`config.mk`:
```
export PLATFORM = asap7
export DESIGN_NAME = mult_booth_pipe_flat
export DESIGN_NICKNAME = d
export VERILOG_FILES = /design/src/rtl/mult_booth_pipe_if.sv /design/src/rtl/mult_booth_pipe.sv /design/src/flat_wrapper.sv
export SDC_FILE = /design/constraint.sdc
export NUM_CORES = 1
export LEC_CHECK = 0
export BUFFER_PORTS_ARGS = -buffer_cell BUFx2_ASAP7_75t_R
export CAP_MARGIN = 20
export CORE_MARGIN = 0.75
export CORE_UTILIZATION = 69
export CORNER = BC
export DETAILED_ROUTE_END_ITERATION = 8
export PLACE_DENSITY_LB_ADDON = 0.3
export SETUP_SLACK_MARGIN = 40.0
export SYNTH_ARGS = -nofsm -noshare
export SYNTH_HDL_FRONTEND = slang
export SYNTH_SLANG_ARGS = --single-unit
export TNS_END_PERCENT = 10
```
`constraint.sdc`:
```
# times in ps, capacitances in fF
create_clock -name clk -period 1800 [get_ports clk]
set_clock_uncertainty 15 [all_clocks]
set_input_delay 180 -clock clk [delete_from_list [all_inputs] [get_ports clk]]
set_output_delay 180 -clock clk [all_outputs]
set_load 1 [all_outputs]
```
`src/rtl/mult_booth_pipe_if.sv`:
```
`default_nettype none
// ============================================================================
// Module      : mult_booth_pipe_if
// Description : Operand/result handshake bundle for mult_booth_pipe.
//               slave = multiplier side, master = producer/consumer side.
// Revision    : 1.0 - initial release
// ============================================================================
interface mult_booth_pipe_if #(
    parameter int WIDTH = 16,
    parameter int GUARD = 8
);
    localparam int ACC_W = 2 * WIDTH + GUARD;

    logic             in_valid;
    logic             in_ready;
    logic [WIDTH-1:0] in_a;
    logic [WIDTH-1:0] in_b;
    logic             in_a_signed;
    logic             in_b_signed;
    logic             in_acc;
    logic             out_valid;
    logic             out_ready;
    logic [ACC_W-1:0] out_p;

    modport slave (
        input  in_valid, in_a, in_b, in_a_signed, in_b_signed, in_acc, out_ready,
        output in_ready, out_valid, out_p
    );

    modport master (
        output in_valid, in_a, in_b, in_a_signed, in_b_signed, in_acc, out_ready,
        input  in_ready, out_valid, out_p
    );
endinterface
`default_nettype wire

```
`src/rtl/mult_booth_pipe.sv`:
```
`default_nettype none
// ============================================================================
// Module      : mult_booth_pipe
// Description : 3-stage radix-4 Booth multiplier-accumulator.
//               S1 Booth partial products, S2 3:2 carry-save reduction,
//               S3 carry-propagate add + accumulator. valid/ready handshake
//               with full-pipeline stall on output backpressure.
// Revision    : 1.0 - initial release
// ============================================================================
module mult_booth_pipe #(
    parameter int WIDTH = 16,
    parameter int GUARD = 8
) (
    input  wire logic        clk,
    input  wire logic        rst_n,
    mult_booth_pipe_if.slave bus
);
    localparam int EW    = WIDTH + 2;     // extended operand width
    localparam int G     = EW / 2;        // number of Booth groups
    localparam int PRODW = 2 * WIDTH;     // exact product width
    localparam int ACC_W = PRODW + GUARD;

    // Partial products are kept modulo 2^PRODW: the true product always fits
    // in PRODW bits, so bits above that can never influence the result.

    logic             stall;

    // Stage 1 (Booth encode) signals
    logic [EW-1:0]    a_ext;
    logic [EW-1:0]    b_ext;
    logic [EW:0]      b_pad;
    logic [PRODW-1:0] a_sx;
    logic [PRODW-1:0] mag;
    logic [2:0]       trip;
    logic             neg;
    logic [PRODW-1:0] pp_d [G];
    logic [PRODW-1:0] pp_q [G];
    logic             v1_q;
    logic             acc1_q;
    logic             sgn1_q;

    // Stage 2 (carry-save reduction) signals
    logic [PRODW-1:0] csa_s;
    logic [PRODW-1:0] csa_c;
    logic [PRODW-1:0] csa_t;
    logic [PRODW-1:0] sum_q;
    logic [PRODW-1:0] carry_q;
    logic             v2_q;
    logic             acc2_q;
    logic             sgn2_q;

    // Stage 3 (final add + accumulate) signals
    logic [PRODW-1:0] prod;
    logic [ACC_W-1:0] prod_ext;
    logic [ACC_W-1:0] acc_d;
    logic [ACC_W-1:0] acc_q;
    logic             out_valid_q;

    // Only a held result blocks the pipe; in_ready never looks at in_valid.
    assign stall         = out_valid_q & ~bus.out_ready;
    assign bus.in_ready  = ~stall;
    assign bus.out_valid = out_valid_q;
    assign bus.out_p     = acc_q;

    // Extend operands by two bits and build one partial product per Booth digit.
    always_comb begin
        a_ext = {{2{bus.in_a_signed & bus.in_a[WIDTH-1]}}, bus.in_a};
        b_ext = {{2{bus.in_b_signed & bus.in_b[WIDTH-1]}}, bus.in_b};
        b_pad = {b_ext, 1'b0};
        a_sx  = {{(PRODW-EW){a_ext[EW-1]}}, a_ext};
        trip  = 3'b000;
        neg   = 1'b0;
        mag   = '0;
        for (int i = 0; i < G; i++) begin
            trip = b_pad[2*i +: 3];
            neg  = 1'b0;
            case (trip)
                3'b001, 3'b010: mag = a_sx;
                3'b011:         mag = a_sx << 1;
                3'b100: begin
                    mag = a_sx << 1;
                    neg = 1'b1;
                end
                3'b101, 3'b110: begin
                    mag = a_sx;
                    neg = 1'b1;
                end
                default:        mag = '0;
            endcase
            if (neg) begin
                mag = ~mag + PRODW'(1);
            end
            pp_d[i] = mag << (2 * i);
        end
    end

    // Reduce the partial products to a sum/carry pair with a chain of 3:2 compressors.
    always_comb begin
        csa_s = pp_q[0];
        csa_c = pp_q[1];
        csa_t = '0;
        for (int i = 2; i < G; i++) begin
            csa_t = csa_s ^ csa_c ^ pp_q[i];
            csa_c = ((csa_s & csa_c) | (csa_s & pp_q[i]) | (csa_c & pp_q[i])) << 1;
            csa_s = csa_t;
        end
    end

    // Resolve the product, widen it by operand signedness, and load or accumulate.
    always_comb begin
        prod     = sum_q + carry_q;
        prod_ext = {{GUARD{sgn2_q & prod[PRODW-1]}}, prod};
        acc_d    = acc2_q ? (acc_q + prod_ext) : prod_ext;
    end

    // Stage-valid bits and accumulator: advance together unless stalled.
    always_ff @(posedge clk) begin
        if (!rst_n) begin
            v1_q        <= 1'b0;
            v2_q        <= 1'b0;
            out_valid_q <= 1'b0;
            acc_q       <= '0;
        end else if (!stall) begin
            v1_q        <= bus.in_valid;
            v2_q        <= v1_q;
            out_valid_q <= v2_q;
            if (v2_q) begin
                acc_q <= acc_d;
            end
        end
    end

    // Datapath pipeline registers: load only when a valid beat moves in.
    always_ff @(posedge clk) begin
        if (!stall) begin
            if (bus.in_valid) begin
                pp_q   <= pp_d;
                acc1_q <= bus.in_acc;
                sgn1_q <= bus.in_a_signed | bus.in_b_signed;
            end
            if (v1_q) begin
                sum_q   <= csa_s;
                carry_q <= csa_c;
                acc2_q  <= acc1_q;
                sgn2_q  <= sgn1_q;
            end
        end
    end
endmodule
`default_nettype wire

```
`src/flat_wrapper.sv`:
```
// flat-port wrapper written by rule: the top's interface ports become plain ports
module mult_booth_pipe_flat 
#(
    parameter int WIDTH = 16,
    parameter int GUARD = 8
)
  (clk, rst_n, bus_in_valid, bus_in_a, bus_in_b, bus_in_a_signed, bus_in_b_signed, bus_in_acc, bus_out_ready, bus_in_ready, bus_out_valid, bus_out_p);
  mult_booth_pipe_if #(.WIDTH(WIDTH), .GUARD(GUARD)) bus_i ();
  input  wire logic clk;
  input  wire logic rst_n;
  input wire logic [$bits(bus_i.in_valid)-1:0] bus_in_valid;
  input wire logic [$bits(bus_i.in_a)-1:0] bus_in_a;
  input wire logic [$bits(bus_i.in_b)-1:0] bus_in_b;
  input wire logic [$bits(bus_i.in_a_signed)-1:0] bus_in_a_signed;
  input wire logic [$bits(bus_i.in_b_signed)-1:0] bus_in_b_signed;
  input wire logic [$bits(bus_i.in_acc)-1:0] bus_in_acc;
  input wire logic [$bits(bus_i.out_ready)-1:0] bus_out_ready;
  output wire logic [$bits(bus_i.in_ready)-1:0] bus_in_ready;
  output wire logic [$bits(bus_i.out_valid)-1:0] bus_out_valid;
  output wire logic [$bits(bus_i.out_p)-1:0] bus_out_p;
  assign bus_i.in_valid = bus_in_valid;
  assign bus_i.in_a = bus_in_a;
  assign bus_i.in_b = bus_in_b;
  assign bus_i.in_a_signed = bus_in_a_signed;
  assign bus_i.in_b_signed = bus_in_b_signed;
  assign bus_i.in_acc = bus_in_acc;
  assign bus_i.out_ready = bus_out_ready;
  assign bus_in_ready = bus_i.in_ready;
  assign bus_out_valid = bus_i.out_valid;
  assign bus_out_p = bus_i.out_p;
  mult_booth_pipe #(.WIDTH(WIDTH), .GUARD(GUARD)) u_core (.clk(clk), .rst_n(rst_n), .bus(bus_i));
endmodule
```
==> results.py, run 1 <==
metrics = {
    "layout": {
        "drive_above_1_share": 0.309,
        "nFillCells": 2525,
        "multi_input_area_um2": 245,
        "instances_no_fill": 3036,
        "n_antenna_cell": 0,
        "syn2layout_area_growth_pct": 0.983,
        "fin_util": 0.705,
        "regArea_um2": 76.4,
        "num-nets-final": 3031,
    },
    "route": {
        "drt-initial-drc-count": 653,
        "wl_m2_mm": 2.47,
        "drt_wl_total_mm": 7.36,
        "drc": 0,
        "ant_nets": 0,
        "wl_m3_mm": 3.87,
        "viasPerCell": 8.50,
        "drt-pass1-iter-count": 4,
        "detail_route.wl_per_cell_um": 2.42,
        "route.vias.total": 25800,
        "wl_m4_um": 840,
    },
    "logic_synthesis": {
        "avgSynthCellArea_um2": 0.119,
        "synth_top_area_share": 0.216,
        "synth_adder_area_share": 0.0889,
        "synth-xor-area-share": 0.108,
        "yosysUniqueCellTypes": 44,
        "synth-seq-area-share": 0.216,
        "synth_comb_area_leader": "compound AO/OA/AOI/OAI gates",
        "async_flop_share": 0,
        "netlist_top_cells_area": "DFFHQNx1, FAx1, AO21x1",
        "synth-compound-area-share": 0.289,
        "ys_ff_latch": 262,
        "synth-simple-area-share": 0.207,
        "synth_ff_type": "DFFHQNx1",
        "syn_inst": 2964,
        "yosys_warnings": 1,
        "syn_area_um2": 353,
        "synth.largest_area_cell": "DFFHQNx1",
        "syn-num-nets": 3135,
    },
    "die": {
        "row_count": 83,
        "die_x_um": 24.1,
        "die_area_um2": 582,
        "ios": 81,
        "start_util": 0.698,
        "fp.dieH_um": 24.1,
        "fp.coreArea_um2": 506,
    },
    "global_route": {
        "grt_pass1_vias": 23600,
        "grt_first_pass_wirelength_mm": 11.6,
        "grt_max_degree": 101,
        "grt.overflow.total": 0,
        "grt_util_all_layers": 0.149,
    },
    "place": {
        "port_buffers": 80,
        "place_congestion": 0.602,
        "dp.cells": 3007,
        "dpl.hpwl_mm": 5.48,
        "dp_slack_ps": 1056,
    },
    "sta": {
        "finalHoldViolCount": 0,
        "drv_slew": 0,
        "timing.final.crit_share": 0.417,
        "setup_viol": 0,
        "setup_ws_ps": 1049,
        "max_slew_margin": 0.310,
        "max_freq_mhz": 1330,
        "tightest_slew_ps": 221,
        "tns_ps": 0,
        "period_minus_slack_ps": 751,
        "rsz0062_at_grt": "false",
    },
    "clocking": {
        "post_cts_resized": 0,
        "cts_setup_buffers": 0,
        "cts_hold_buf": 0,
        "numCtsBuffers": 17,
        "cts_max_level": 1,
        "clk_pin_slew_ps": 13,
        "clock_latency_ps": 69,
        "root_buffer": "BUFx8",
        "cts.path.max_buffers": 3,
        "cts_tree": "done",
        "cts_sinks": 262,
    },
    "critical_path": {
        "reg2reg_depth": 14,
        "crit_end": "u_core.sum_q[28]$_DFFE_PP_",
        "worst_ep_required_time_ps": 1838,
        "startpoint": "u_core.pp_q[286]$_DFFE_PP_",
        "path_depth": 14,
        "cp_slowest_cell": "FAx1",
        "cp-start-kind": "register",
        "cp_max_fo": 6,
        "cpPeakStageDelay_ps": 133,
        "arrival_ps": 788,
        "crit_path_end_kind": "register",
        "crit_type": "reg -> reg",
        "cp_top_family": "adder cells",
        "crit_chain": "INVx1 > FAx1 > INVx1 > FAx1 > FAx1 > INVx1 > FAx1 > FAx1 > INVx1 > FAx1 > INVx1 > FAx1 > AND2x2 > AOI21x1",
        "r2r-start": "u_core.pp_q[286]$_DFFE_PP_",
        "crit_top_cell": "FAx1",
        "reg2reg_to": "u_core.sum_q[28]$_DFFE_PP_",
        "rrSetupSlack_ps": 1049,
        "critPathBufInv": 5,
    },
    "power": {
        "p_switching_mw": 1.16,
        "leakage_nw": 237,
        "p_sw_frac": 0.468,
        "power_density_nw_per_um2": 6950,
        "p_total_mw": 2.48,
        "p_clk_frac": 0.078,
        "p_seq_frac": 0.165,
        "p_int_mw": 1.32,
        "pwr-share-comb": 0.757,
        "ir_worst_vdd_uv": 2890,
    },
    "worst_hold_path": {
        "hold_class": "reg -> reg",
    },
    "job": {
        "drv_cap": 0,
    },
    "run_status": {
        "outcome": "finished, final reports clean",
    },
}
[stage by stage]
stage / area (um^2) / hold slack [ps]
after floorplan: 353 / 19.0
after global placement: 349 / 19.8
after detailed placement: 349 / 20.6
after CTS: 357 / 20.9
after global routing: 357 / 22.4
final: 357 / 20.8
[cell families after synthesis]
| family | Yosys count |
|---|---|
| flip-flops | 262 |
| AO/OA/AOI/OAI | 910 |
| buffers and inverters | 587 |
| adder cells (fa/ha/maj) | 166 |
| AND/OR/NAND/NOR | 801 |
| XOR/XNOR | 238 |
[flip-flops by register name (all words and copies together), names as in the netlist]
name                  cells
u_core.v2_q               1
u_core.bus.out_valid      1
u_core.acc1_q             1
u_core.carry_q           23
u_core.v1_q               1
u_core.bus.out_p         40
u_core.sgn2_q             1
u_core.acc2_q             1
u_core.sgn1_q             1
u_core.pp_q             160
u_core.sum_q             32
[synth_stat cells (all sizes together), types with 17 or more instances]
master / instances
AO21: 278
XOR2: 98
AO32: 33
AO22: 122
DFFHQN: 262
AND2: 140
AOI22: 17
NOR2: 117
AND3: 117
OR2: 66
MAJ: 34
AND4: 34
AO221: 26
OAI21: 54
OA21: 216
INV: 376
OR3: 89
XNOR2: 140
NAND2: 160
OA211: 42
AOI21: 61
FA: 132
OR4: 43
BUF: 211
[power groups by stage]
stage,Sequential [mW],Combinational [mW],Clock [mW]
2_1_floorplan,0.373,1.76,0
3_3_place_gp,0.413,1.83,0
3_5_place_dp,0.415,1.86,0
4_1_cts,0.409,1.87,0.194
5_1_grt,0.413,1.96,0.200
6_report,0.409,1.87,0.194
[metal layers]
metal | track usage | part of all wire
M5 | 0.0261 | 0.024
M2 | 0.336 | 0.34
M6 | 0 | 0
M7 | 0 | 0
M4 | 0.0252 | 0.11
M3 | 0.332 | 0.53
[worst reg2reg max path, stage delays in order, from the launching register on]
cell and delay (ps):
DFFHQNx1 61, INVx1 23, FAx1 86, INVx1 38, FAx1 133, FAx1 84
INVx1 32, FAx1 83, FAx1 64, INVx1 16, FAx1 31, INVx1 13
FAx1 29, AND2x2 20, AOI21x1 9
[how the worst min path moves through the flow]
stage / depth (start not counted) / startpoint / to / slack, ps
final: 1 / u_core.pp_q[53]$_DFFE_PP_ / u_core.pp_q[53]$_DFFE_PP_ / 21
after global routing: 1 / u_core.pp_q[53]$_DFFE_PP_ / u_core.pp_q[53]$_DFFE_PP_ / 22
after detailed placement: 1 / u_core.pp_q[53]$_DFFE_PP_ / u_core.pp_q[53]$_DFFE_PP_ / 21
after floorplan: 1 / u_core.pp_q[53]$_DFFE_PP_ / u_core.pp_q[53]$_DFFE_PP_ / 19
after CTS: 1 / u_core.pp_q[53]$_DFFE_PP_ / u_core.pp_q[53]$_DFFE_PP_ / 21
after global placement: 1 / u_core.pp_q[50]$_DFFE_PP_ / u_core.pp_q[50]$_DFFE_PP_ / 20
[layout by cell type, fill, tap and decap left out, drive strengths merged, types with 61 or more instances in the layout]
cell type	n
BUF	110
DFFHQN	262
XNOR2	140
XOR2	98
NAND2	160
AND3	117
NOR2	117
FA	132
AO22	122
AOI21	61
OA21	216
INV	381
OR2	66
OR3	89
AND2	140
AO21	278
[final cells by class]
class / count / share of cell area
Clock inverter: 7 / 0.00311
Timing Repair Buffer: 88 / 0.0185
Tap cell: 166 / 0.0136
Clock buffer: 22 / 0.0182
Sequential cell: 262 / 0.214
Multi-Input combinational cell: 2115 / 0.686
Inverter: 376 / 0.0461
Power figures use the tool's default switching activity.
==> run 2, diff against run 1 <==
--- a/config.mk
+++ b/config.mk
@@ -8,7 +8,7 @@
 export BUFFER_PORTS_ARGS = -buffer_cell BUFx2_ASAP7_75t_R
 export CAP_MARGIN = 20
 export CORE_MARGIN = 0.75
-export CORE_UTILIZATION = 69
+export CORE_UTILIZATION = 64
 export CORNER = BC
 export DETAILED_ROUTE_END_ITERATION = 8
 export PLACE_DENSITY_LB_ADDON = 0.3
==> constraint.sdc (replaced) <==
# times in ps, capacitances in fF
create_clock -name clk -period 770 [get_ports clk]
set_clock_uncertainty 15 [all_clocks]
set_input_delay 77 -clock clk [delete_from_list [all_inputs] [get_ports clk]]
set_output_delay 77 -clock clk [all_outputs]
set_load 1 [all_outputs]
==> run 2 against run 1 <==
Net effect:
- flip-flop and latch count unchanged
- clock power up 120%
- combinational power up 130%
- hold slack worse by 15 ps
- clock-buffer cell count unchanged
- setup slack worse by 930 ps
- maximum frequency up 15%
- global-route usage down 0.90 points
- sequential power up 130%
- power up 130%
- final area about the same
- routed wire length unchanged
==> results.py, run 2 (synthesis results as in run 1) <==
metrics = {
    "layout": {
        "final_cell_mix": "INVx1, AO21x1, DFFHQNx1",
        "num-nets-final": 3036,
        "final_common_cell": "INVx1",
        "top_register": "u_core.pp_q",
        "largest_reg_flops": 160,
        "n_antenna_cell": 0,
        "drive_above_1_share": 0.310,
        "syn2layout_area_growth_pct": 0.921,
        "nFillCells": 2834,
    },
    "power": {
        "p_clk_frac": 0.074,
        "power_density_nw_per_um2": 16100,
        "p_sw_frac": 0.468,
        "p_total_mw": 5.75,
        "leakage_nw": 236,
        "p_int_mw": 3.06,
        "ir_worst_vdd_uv": 6400,
        "pwr-share-comb": 0.760,
        "p_switching_mw": 2.69,
        "p_seq_frac": 0.166,
    },
    "route": {
        "drc": 0,
        "drt-initial-drc-count": 641,
        "detail_route.wl_per_cell_um": 2.41,
        "route.vias.total": 25900,
        "wl_m2_mm": 2.52,
        "drt-pass1-iter-count": 6,
        "wl_m4_um": 835,
        "highest_layer": "M5",
        "ant_nets": 0,
        "drt_wl_total_mm": 7.36,
        "wl_m3_mm": 3.87,
        "viasPerCell": 8.50,
    },
    "die": {
        "fp.dieH_um": 25.0,
        "die_area_um2": 625,
        "fp.coreArea_um2": 544,
        "start_util": 0.649,
        "ios": 81,
        "row_count": 86,
        "die_x_um": 25.0,
    },
    "place": {
        "port_buffers": 80,
        "dpl.hpwl_mm": 5.53,
        "place_congestion": 0.602,
    },
    "critical_path": {
        "cp-start-kind": "register",
        "crit_chain": "INVx1 > FAx1 > INVx1 > FAx1 > BUFx3 > FAx1 > INVx1 > FAx1 > FAx1 > INVx1 > FAx1 > INVx1 > FAx1 > AND2x2 > AOI21x1",
        "crit_type": "reg -> reg",
        "critPathBufInv": 6,
        "crit_path_end_kind": "register",
        "cpPeakStageDelay_ps": 85,
        "cp_slowest_cell": "FAx1",
        "worst_ep_required_time_ps": 806,
        "arrival_ps": 690,
        "crit_top_cell": "FAx1",
        "rrSetupSlack_ps": 116,
        "cp_top_family": "adder cells",
        "cp_max_fo": 6,
    },
    "clocking": {
        "numCtsBuffers": 17,
        "clock_latency_ps": 67,
        "clk_pin_slew_ps": 17,
        "root_buffer": "BUFx8",
        "cts_hold_buf": 0,
        "cts.path.max_buffers": 3,
        "cts_tree": "done",
        "post_cts_resized": 0,
        "cts_max_level": 1,
        "cts_sinks": 262,
    },
    "sta": {
        "period_minus_slack_ps": 654,
        "drv_slew": 0,
        "max_slew_margin": 0.294,
        "setup_viol": 0,
        "finalHoldViolCount": 0,
        "rsz0062_at_grt": "false",
        "tns_ps": 0,
        "tightest_slew_ps": 226,
        "timing.final.crit_share": 0.850,
        "max_freq_mhz": 1530,
    },
    "run_status": {
        "outcome": "finished, final reports clean",
    },
    "global_route": {
        "grt_pass1_vias": 23600,
        "grt.overflow.total": 0,
        "grt_util_all_layers": 0.140,
        "grt_max_degree": 69,
        "grt_first_pass_wirelength_mm": 11.6,
    },
    "worst_hold_path": {
        "hold_class": "in -> reg",
    },
    "job": {
        "drv_cap": 0,
    },
}
==> run 2: changes by cell type in the layout (fill, tap and decap cells not counted) <==
cell / delta
BUFx3: +3
BUFx2: +2
BUFx6f: +2
BUFx12: -1
BUFx24: -1
CKINVDCx5p33: -1
CKINVDCx6p67: -1
INVx5: +1
INVx8: +1
==> run 2: final timing paths <==
| path | start | cells past startpoint | endpoint |
|---|---|---|---|
| worst max-delay path | u_core.pp_q[286]$_DFFE_PP_ | 15 | u_core.sum_q[28]$_DFFE_PP_ |
| worst min-delay path | bus_in_acc | 2 | u_core.acc1_q$_DFFE_PP_ |
| worst max register to register | u_core.pp_q[286]$_DFFE_PP_ | 15 | u_core.sum_q[28]$_DFFE_PP_ |
| worst min register to register | u_core.pp_q[53]$_DFFE_PP_ | 1 | u_core.pp_q[53]$_DFFE_PP_ |
==> run 2: through the flow <==
stage | setup WS [ps] | hold WS [ps] | std cells | area [um^2] | utilization
after floorplan | 91.9 | 19.0 | 2964 | 353 | -
after global placement | 49.2 | 19.8 | 3016 | 350 | 0.642
after detailed placement | 40.0 | 20.2 | 3016 | 350 | 0.642
after CTS | 117 | 5.94 | 3047 | 356 | 0.655
after global routing | 86.9 | 2.29 | 3047 | 356 | 0.655
final | 116 | 6.13 | 3047 | 356 | 0.655
==> run 2: power by group through the flow <==
stage | clock, mW | sequential (mW) | combinational [mW]
final | 0.426 | 0.953 | 4.37
after global routing | 0.442 | 0.965 | 4.57
after CTS | 0.428 | 0.954 | 4.36
after detailed placement | 0 | 0.970 | 4.34
after global placement | 0 | 0.965 | 4.29
after floorplan | 0 | 0.873 | 4.12
==> run 2: layout make-up <==
class	instances	area (um^2)	share of cell area
Clock buffer	22	5.95	0.0167
Clock inverter	7	0.685	0.00192
Inverter	376	16.4	0.0461
Multi-Input combinational cell	2115	245	0.687
Sequential cell	262	76.4	0.214
Tap cell	172	5.02	0.0141
Timing Repair Buffer	93	7.14	0.0200
==> run 2: timing repair <==
action | in CTS | in global routing
setup endpoints to repair | 2 | 0
setup buffers | 2 | 0
endpoints found under the hold margin | 0 | 0
==> run 2: routing by layer <==
metal  up-vias  GRT usage
M1        9596          -
M3        1690      0.311
M5           0     0.0193
M4         114     0.0242
M2       14500      0.320
M7           -          0
M6           0          0
==> run 3, diff against run 2 <==
==> constraint.sdc (replaced) <==
# times in ps, capacitances in fF
create_clock -name clk -period 655 [get_ports clk]
set_clock_uncertainty 15 [all_clocks]
set_input_delay 65.5 -clock clk [delete_from_list [all_inputs] [get_ports clk]]
set_output_delay 65.5 -clock clk [all_outputs]
set_load 1 [all_outputs]
==> run 3 against run 2 <==
Net effect:
- global-route usage about the same
- first-iteration DRC count decreased by 5.5%
- sequential power increased by 18%
- clock power increased by 17%
- final area about the same
- die area unchanged
- sequential share of layout area about the same
- combinational power increased by 18%
==> results.py, run 3 (synthesis results as in run 1) <==
metrics = {
    "die": {
        "die_area_um2": 625,
        "ios": 81,
        "fp.dieH_um": 25.0,
        "start_util": 0.649,
        "row_count": 86,
        "die_x_um": 25.0,
        "fp.coreArea_um2": 544,
    },
    "place": {
        "port_buffers": 80,
        "dp.cells": 3018,
        "placed_area_um2": 350,
        "dpl.hpwl_mm": 5.50,
        "place_congestion": 0.596,
        "dp_slack_ps": 11.8,
    },
    "route": {
        "drt_wl_total_mm": 7.34,
        "ant_nets": 0,
        "wl_m2_mm": 2.54,
        "wl_m4_um": 800,
        "detail_route.wl_per_cell_um": 2.41,
        "wl_m3_mm": 3.86,
        "drt-initial-drc-count": 606,
        "route.vias.total": 25600,
        "drt-pass1-iter-count": 4,
        "viasPerCell": 8.40,
        "drc": 0,
    },
    "layout": {
        "final_cell_mix": "INVx1, AO21x1, DFFHQNx1",
        "num-nets-final": 3039,
        "drive_above_1_share": 0.312,
        "instances_no_fill": 3049,
        "n_antenna_cell": 0,
        "top_register": "u_core.pp_q",
        "fin_util": 0.655,
        "syn2layout_area_growth_pct": 0.983,
        "post-route-cell-area_um2": 357,
        "largest_reg_flops": 160,
        "final_common_cell": "INVx1",
    },
    "sta": {
        "finalHoldViolCount": 0,
        "tightest_slew_ps": 241,
        "period_minus_slack_ps": 582,
        "timing.final.crit_share": 0.889,
        "tns_ps": 0,
        "hold_ws_ps": 9.15,
        "max_freq_mhz": 1720,
        "rsz0062_at_grt": "false",
        "setup_ws_ps": 72.8,
        "max_slew_margin": 0.246,
        "drv_slew": 0,
        "setup_viol": 0,
    },
    "power": {
        "power_density_nw_per_um2": 19000,
        "ir_worst_vdd_uv": 8050,
        "p_total_mw": 6.77,
        "leakage_nw": 237,
    },
    "clocking": {
        "cts_sinks": 262,
        "clock_latency_ps": 69,
        "cts.path.max_buffers": 3,
        "clk_pin_slew_ps": 13,
        "cts_max_level": 1,
        "root_buffer": "BUFx8",
        "numCtsBuffers": 17,
        "cts_tree": "done",
    },
    "global_route": {
        "grt_pass1_vias": 23300,
        "grt_first_pass_wirelength_mm": 11.5,
        "grt.overflow.total": 0,
        "grt_util_all_layers": 0.140,
        "grt_max_degree": 113,
    },
    "critical_path": {
        "reg2reg_depth": 16,
        "path_depth": 16,
        "crit_chain": "INVx2 > FAx1 > INVx1 > FAx1 > BUFx3 > FAx1 > INVx1 > FAx1 > BUFx3 > FAx1 > INVx1 > FAx1 > INVx1 > FAx1 > AND2x2 > AOI21x1",
        "cp_top_family": "adder cells",
        "arrival_ps": 619,
        "cpPeakStageDelay_ps": 74,
        "cp_max_fo": 6,
        "critPathBufInv": 7,
        "cp-start-kind": "register",
        "crit_type": "reg -> reg",
        "worst_ep_required_time_ps": 692,
        "cp_slowest_cell": "FAx1",
        "crit_top_cell": "FAx1",
        "crit_path_end_kind": "register",
    },
    "worst_hold_path": {
        "hold_class": "in -> reg",
        "holdPathStages": 3,
    },
    "job": {
        "drv_cap": 0,
    },
    "run_status": {
        "outcome": "finished, final reports clean",
    },
}
==> run 3: cell types whose count changed in the layout (fill, tap and decap cells not counted), sizes merged <==
cell  change
INV       -1
BUF       +3
==> run 3: cell type report <==
| class | instances | area, um^2 |
|---|---|---|
| multi-input cells | 2115 | 245 |
| fillers | 2899 | 188 |
| flip-flops and latches | 262 | 76.4 |
| inverters | 376 | 16.5 |
| repair buffers | 96 | 7.39 |
| clock buffers | 22 | 6.07 |
| well taps | 172 | 5.02 |
| clock inverters | 6 | 0.481 |
==> run 3: path summary, 6_finish.rpt <==
kind / end / startpoint / slack, ps
setup / recovery: u_core.sum_q[28]$_DFFE_PP_ / u_core.pp_q[286]$_DFFE_PP_ / 73
hold / removal: u_core.acc1_q$_DFFE_PP_ / bus_in_acc / 9
setup reg to reg: u_core.sum_q[28]$_DFFE_PP_ / u_core.pp_q[286]$_DFFE_PP_ / 73
hold reg to reg: u_core.pp_q[53]$_DFFE_PP_ / u_core.pp_q[53]$_DFFE_PP_ / 21
==> run 3: power breakdown <==
| part | internal [mW] | switching [mW] | leakage [nW] |
|---|---|---|---|
| registers | 0.880 | 0.241 | 40.3 |
| logic | 2.46 | 2.69 | 190 |
| clock network | 0.265 | 0.231 | 6.37 |
| total | 3.61 | 3.16 | 237 |
==> run 3: tightest hold or removal path, stage by stage <==
cell    delay, ps
BUFx2          10
BUFx2          12
AO21x1         14
==> run 3: metal layers <==
metal	vias up	GRT usage	part of all wire
M1	9602	-	-
M2	14200	0.324	0.35
M3	1685	0.310	0.53
M4	146	0.0193	0.11
M5	0	0.0209	0.019
M6	0	0	0
M7	-	0	0
==> run 3: timing repair <==
action / 4_1_cts / 5_1_grt
gates resized for setup: 0 / 0
setup buffers: 2 / 0
hold buffers: 1 / 0
endpoints found under the hold margin: 1 / 0
endpoints found under the setup margin: 6 / 0
